$ cat src/rtl/lag_input_buffer_pkg.sv
// Shared flit definitions for the router datapath and its credit logic.
// DEFAULT_DEPTH is also the sender's initial credit count, so both ends agree.
package lag_input_buffer_pkg;

    localparam int DATA_W        = 32;
    localparam int DEFAULT_DEPTH = 4;

    typedef struct packed {
        logic valid;
        logic tail;
    } flit_ctrl_t;

    typedef struct packed {
        flit_ctrl_t              control;
        logic [DATA_W-1:0]       data;
    } flit_t;

endpackage

$ cat src/rtl/lag_wrap_ptr.sv
// Modulo-depth pointer with increment enable; wraps by explicit compare so
// any depth >= 2 works, not only powers of two.
module lag_wrap_ptr #(
    parameter  int depth = 4,
    localparam int ptr_w = $clog2(depth)
) (
    input  logic             clk,
    input  logic             rst_n,
    input  logic             inc,
    output logic [ptr_w-1:0] ptr
);

    localparam logic [ptr_w-1:0] LAST = ptr_w'(depth - 1);

    // NOTE: sequential state uses non-blocking assignments so every flop
    // samples pre-edge values regardless of block evaluation order.
    always_ff @(posedge clk or negedge rst_n) begin
        if (!rst_n) begin
            ptr <= '0;
        end else if (inc) begin
            ptr <= (ptr == LAST) ? '0 : ptr + ptr_w'(1);
        end
    end

endmodule

$ cat src/rtl/lag_input_buffer.sv
// Receive-side flit FIFO for one router input port; returns one credit per pop.
// No ready toward the channel: the upstream sender only transmits with a credit.
module lag_input_buffer
    import lag_input_buffer_pkg::*;
#(
    parameter  int depth = DEFAULT_DEPTH,
    localparam int cnt_w = $clog2(depth + 1)
) (
    input  logic             clk,
    input  logic             rst_n,
    input  flit_t            data_in,
    output flit_t            data_out,
    output logic             out_valid,
    input  logic             deq,
    output logic             credit_out,
    output logic [cnt_w-1:0] occupancy,
    output logic             overflow_err
);

    localparam int ptr_w = $clog2(depth);

    flit_t            mem [depth];
    logic [ptr_w-1:0] wr_ptr;
    logic [ptr_w-1:0] rd_ptr;
    logic             full;
    logic             do_deq;
    logic             do_wr;
    logic             bad_wr;

    assign full      = (occupancy == cnt_w'(depth));
    assign out_valid = (occupancy != '0);
    assign do_deq    = deq && out_valid;
    // A full buffer still takes a flit when the head leaves in the same cycle.
    assign do_wr     = data_in.control.valid && (!full || do_deq);
    assign bad_wr    = data_in.control.valid && full && !do_deq;

    assign data_out  = out_valid ? mem[rd_ptr] : '0;

    lag_wrap_ptr #(.depth(depth)) u_wr_ptr (
        .clk   (clk),
        .rst_n (rst_n),
        .inc   (do_wr),
        .ptr   (wr_ptr)
    );

    lag_wrap_ptr #(.depth(depth)) u_rd_ptr (
        .clk   (clk),
        .rst_n (rst_n),
        .inc   (do_deq),
        .ptr   (rd_ptr)
    );

    // NOTE: the storage array has no reset; data_out is masked by out_valid,
    // so stale slot contents are never observable.
    always_ff @(posedge clk) begin
        if (do_wr) begin
            mem[wr_ptr] <= data_in;
        end
    end

    always_ff @(posedge clk or negedge rst_n) begin
        if (!rst_n) begin
            occupancy    <= '0;
            credit_out   <= 1'b0;
            overflow_err <= 1'b0;
        end else begin
            credit_out <= do_deq;
            if (bad_wr) begin
                overflow_err <= 1'b1;
            end
            case ({do_wr, do_deq})
                2'b10:   occupancy <= occupancy + cnt_w'(1);
                2'b01:   occupancy <= occupancy - cnt_w'(1);
                default: occupancy <= occupancy;
            endcase
        end
    end

endmodule
$ cat config.mk
export PLATFORM = ihp-sg13g2
export DESIGN_NAME = lag_input_buffer
export DESIGN_NICKNAME = d
export VERILOG_FILES = /design/src/rtl/lag_input_buffer_pkg.sv /design/src/rtl/lag_wrap_ptr.sv /design/src/rtl/lag_input_buffer.sv
export SDC_FILE = /design/constraint.sdc
export NUM_CORES = 1
export LEC_CHECK = 0
export CAP_MARGIN = 30
export CORE_MARGIN = 24
export CORE_UTILIZATION = 55
export DETAILED_ROUTE_END_ITERATION = 16
export DONT_BUFFER_PORTS = 1
export PLACE_DENSITY = 0.75
export SLEW_MARGIN = 40
export SYNTH_ARGS = -nofsm -noshare
export SYNTH_HDL_FRONTEND = slang
export SYNTH_HIERARCHICAL = 1
export SYNTH_SLANG_ARGS = --single-unit
$ cat constraint.sdc
create_clock -name clk -period 1 [get_ports clk]
set_input_delay 0.15 -clock clk [delete_from_list [all_inputs] [get_ports clk]]
set_output_delay 0.15 -clock clk [all_outputs]
set_load 0.01 [all_outputs]
==> summary.txt <==
Synth Area per Inst: 29.4 um^2
Tap Cells: 0
Crit path max fanout: 7
CTS HTree Levels: 5
Placed Area: 0.0137 mm^2
Area of the multi-input gates: 0.00459 mm^2
Setup ws final: -299 ps
HP Class: primary input to register
Commonest cells post-synth: dfrbpq_1, mux2_1, nor2b_1, mux4_1, mux2_2
Top-area cell type share of the netlist area: 0.571
Largest net degree at the start of global routing: 17
Cell family with most CP delay: multiplexers
Slew HR: 0.904
Wire per inst: 31.4 um
Least-Margin Pin Slew: 241 ps
Worst-case vdd ir drop: 26.8 mV
# Max-Cap Violations: 0
Post-Route WL: 22400 um
Worst hold slack: 35.2 ps
Final period util: 1.30
CTS tree: built
Root Buffer: buf_8
Crit path DAT: 1150 ps
Violated checks: fanout limit, setup timing
Number of fill cells: 710
RePlAce Congestion: 0.496
Post-layout instance area: 0.0173 mm^2
Mapped Cells: 423
Element type at the critical path end: primary output
Via/cell ratio: 5.78
Initial Util: 0.562
Total die area: 0.0394 mm^2
DRC: 0
WP data required: 850 ps
Antenna violation net count after detailed routing: 0
Buffer levels on the longest clock path: 3
Pwr/cell area: 1760 mW/mm^2
Total Nets Final: 738
Leakage power: 0.513 uW
Final Hold Fails: 0
Endpoints failing setup: 168
Post-synth top flop: dfrbpq_1
Core area: 0.0221 mm^2
Max-slew violation count: 0
Tmin final: 1300 ps
Global-route wire length before repair: 33700 um
Cell Rows: 39
IO Port Bufs: 0
Crit path largest cell delay: 240 ps
Num CTS Buffers: 49
WP buf/inv: 2
Tot Pwr: 30400 uW
CTS sink count: 145
Sequential share of the synthesized area: 0.571
Synth area leader: dfrbpq_1
Worst-path cell chain: buf_16 -> buf_1 -> mux4_1 -> nor2b_2
Fraction of layout cells with a size suffix above 1: 0.265
DRT Pass-1 Iters: 4
Most frequent cell after synthesis: dfrbpq_1
Flop2flop setup slack: -130 ps
Worst clock skew: 5.38 ps
Post-Syn Area: 0.0124 mm^2
Grt total ovfl: 0
Later-pin clock latency in the skew report: 370 ps
Initial antenna violation count: 0
Worst-path cell with the longest stage delay: mux4_1
Outcome: finished, violations left
RSZ-0062 raised after global routing: yes
Final Core Density: 0.782
Pins over their fanout limit: 1
Area contributors post-synth: dfrbpq_1, mux2_1, mux4_1
Fmax: 770 MHz
Warnings from Yosys: 5
Crit Path Class: register to primary output
Io pins: 77
Overall Global Routing Usage: 0.0762
Die Ht: 198 um
Synth cell types: 27
Drt first-iter violations: 191
Crit start category: register
Area growth syn-to-layout: 39.2%
Number of global-route vias before repair: 4516
Vias: 4128
# diodes: 0
Clock transition at path regs: 30 ps
Chip Width: 198 um
Detailed placement HPWL: 15300 um
Synthesized flop and latch total: 145
Register area: 0.00711 mm^2
[cell families after synthesis]
group           count (synthesis)  synth area share
simple gates                   60            0.0468
other cells                     1          0.000583
compound gates                  9           0.00656
buf+inv                        37            0.0704
flops                         145             0.571
mux                           166             0.299
xor+xnor                        5           0.00583
[power breakdown]
| part | total (uW) | switching [uW] | internal, uW |
|---|---|---|---|
| logic | 10700 | 3470 | 7220 |
| registers | 12800 | 1070 | 11800 |
| clock network | 6890 | 2100 | 4780 |
| total | 30400 | 6640 | 23800 |
[area by class of cell]
class                   count  area share
tie cells                 136      0.0570
repair buffers            125       0.174
multi-input cells         240       0.265
clock inverters            15     0.00471
inverters                   4     0.00199
clock buffers              49      0.0868
flip-flops and latches    145       0.411
[cells in the final DEF (no fill, tap or decap)]
cell           synthesis  layout
nand4_1                1       1
or2_1                  4       4
dlygate4sd3_1          0      36
nor2_1                 1       1
and2_1                 2       2
a21oi_1                2       2
xnor2_1                2       2
nor2b_1               36       2
dfrbpq_1             145     140
nor3_2                 0       1
nand2b_1               3       3
nand2_2                2       2
and4_2                 0       4
nor2_2                 1       1
nand3b_1               3       3
buf_8                  4      65
buf_2                  5      10
buf_4                  1       2
inv_1                  4      18
mux2_1               116     116
mux2_2                16      16
nor2b_2                0      34
mux4_1                34      34
tiehi                  1     136
inv_8                  0       1
o21ai_1                7       7
nand3_1                2       2
buf_1                  9      13
buf_16                14      48
xor2_1                 3       3
dfrbpq_2               0       5
[worst register-to-register path, delay by kind of cell, from the launching register on]
family                 cells  stage delay, ps
muxes                      1             170
DFF                        1             190
and+or+nand+nor            2             260
buffers and inverters      4             370
[repair_timing]
item	4_1_cts	5_1_grt
setup buffers	12	15
hold buffers	36	0
cloned	0	0
setup endpoints to repair	171	176
gates resized for setup	110	27
pin swaps	5	1
hold endpoints to repair	148	0
[per-stage QoR]
step	std cells	setup slack, ps	setup TNS, ps
detailed placement	589	-78.6	-5490
floorplan	558	-28.2	-3180
finish	714	-299	-20250
global placement	589	-49.9	-2330
global route	714	-360	-27280
CTS	701	-313	-16380
[layer usage]
layer | wire (um) | vias to the layer above | GRT usage
Metal3 | 9140 | 52 | 0.114
Metal5 | 12 | - | 0
Metal2 | 13100 | 1942 | 0.200
Metal1 | - | 2130 | -
Metal4 | 193 | 4 | 0
[final timing paths]
check	from	endpoint	cells after the start
max in group asynchronous	rst_n	u_wr_ptr/ptr[0]	2
setup / recovery	u_rd_ptr/ptr[0]	data_out[16]	4
min in group asynchronous	rst_n	u_wr_ptr/ptr[1]	1
setup reg to reg	occupancy[2]	mem[0][0]	7
hold reg to reg	mem[2][33]	mem[2][33]	1
hold / removal	data_in[33]	overflow_err	3
[registers in the layout, indices dropped and copies added, names as in the netlist]
name,flops
u_rd_ptr/ptr,2
mem,136
credit_out,1
overflow_err,1
occupancy,3
u_wr_ptr/ptr,2
No activity file was read; power rests on OpenSTA's default activity.
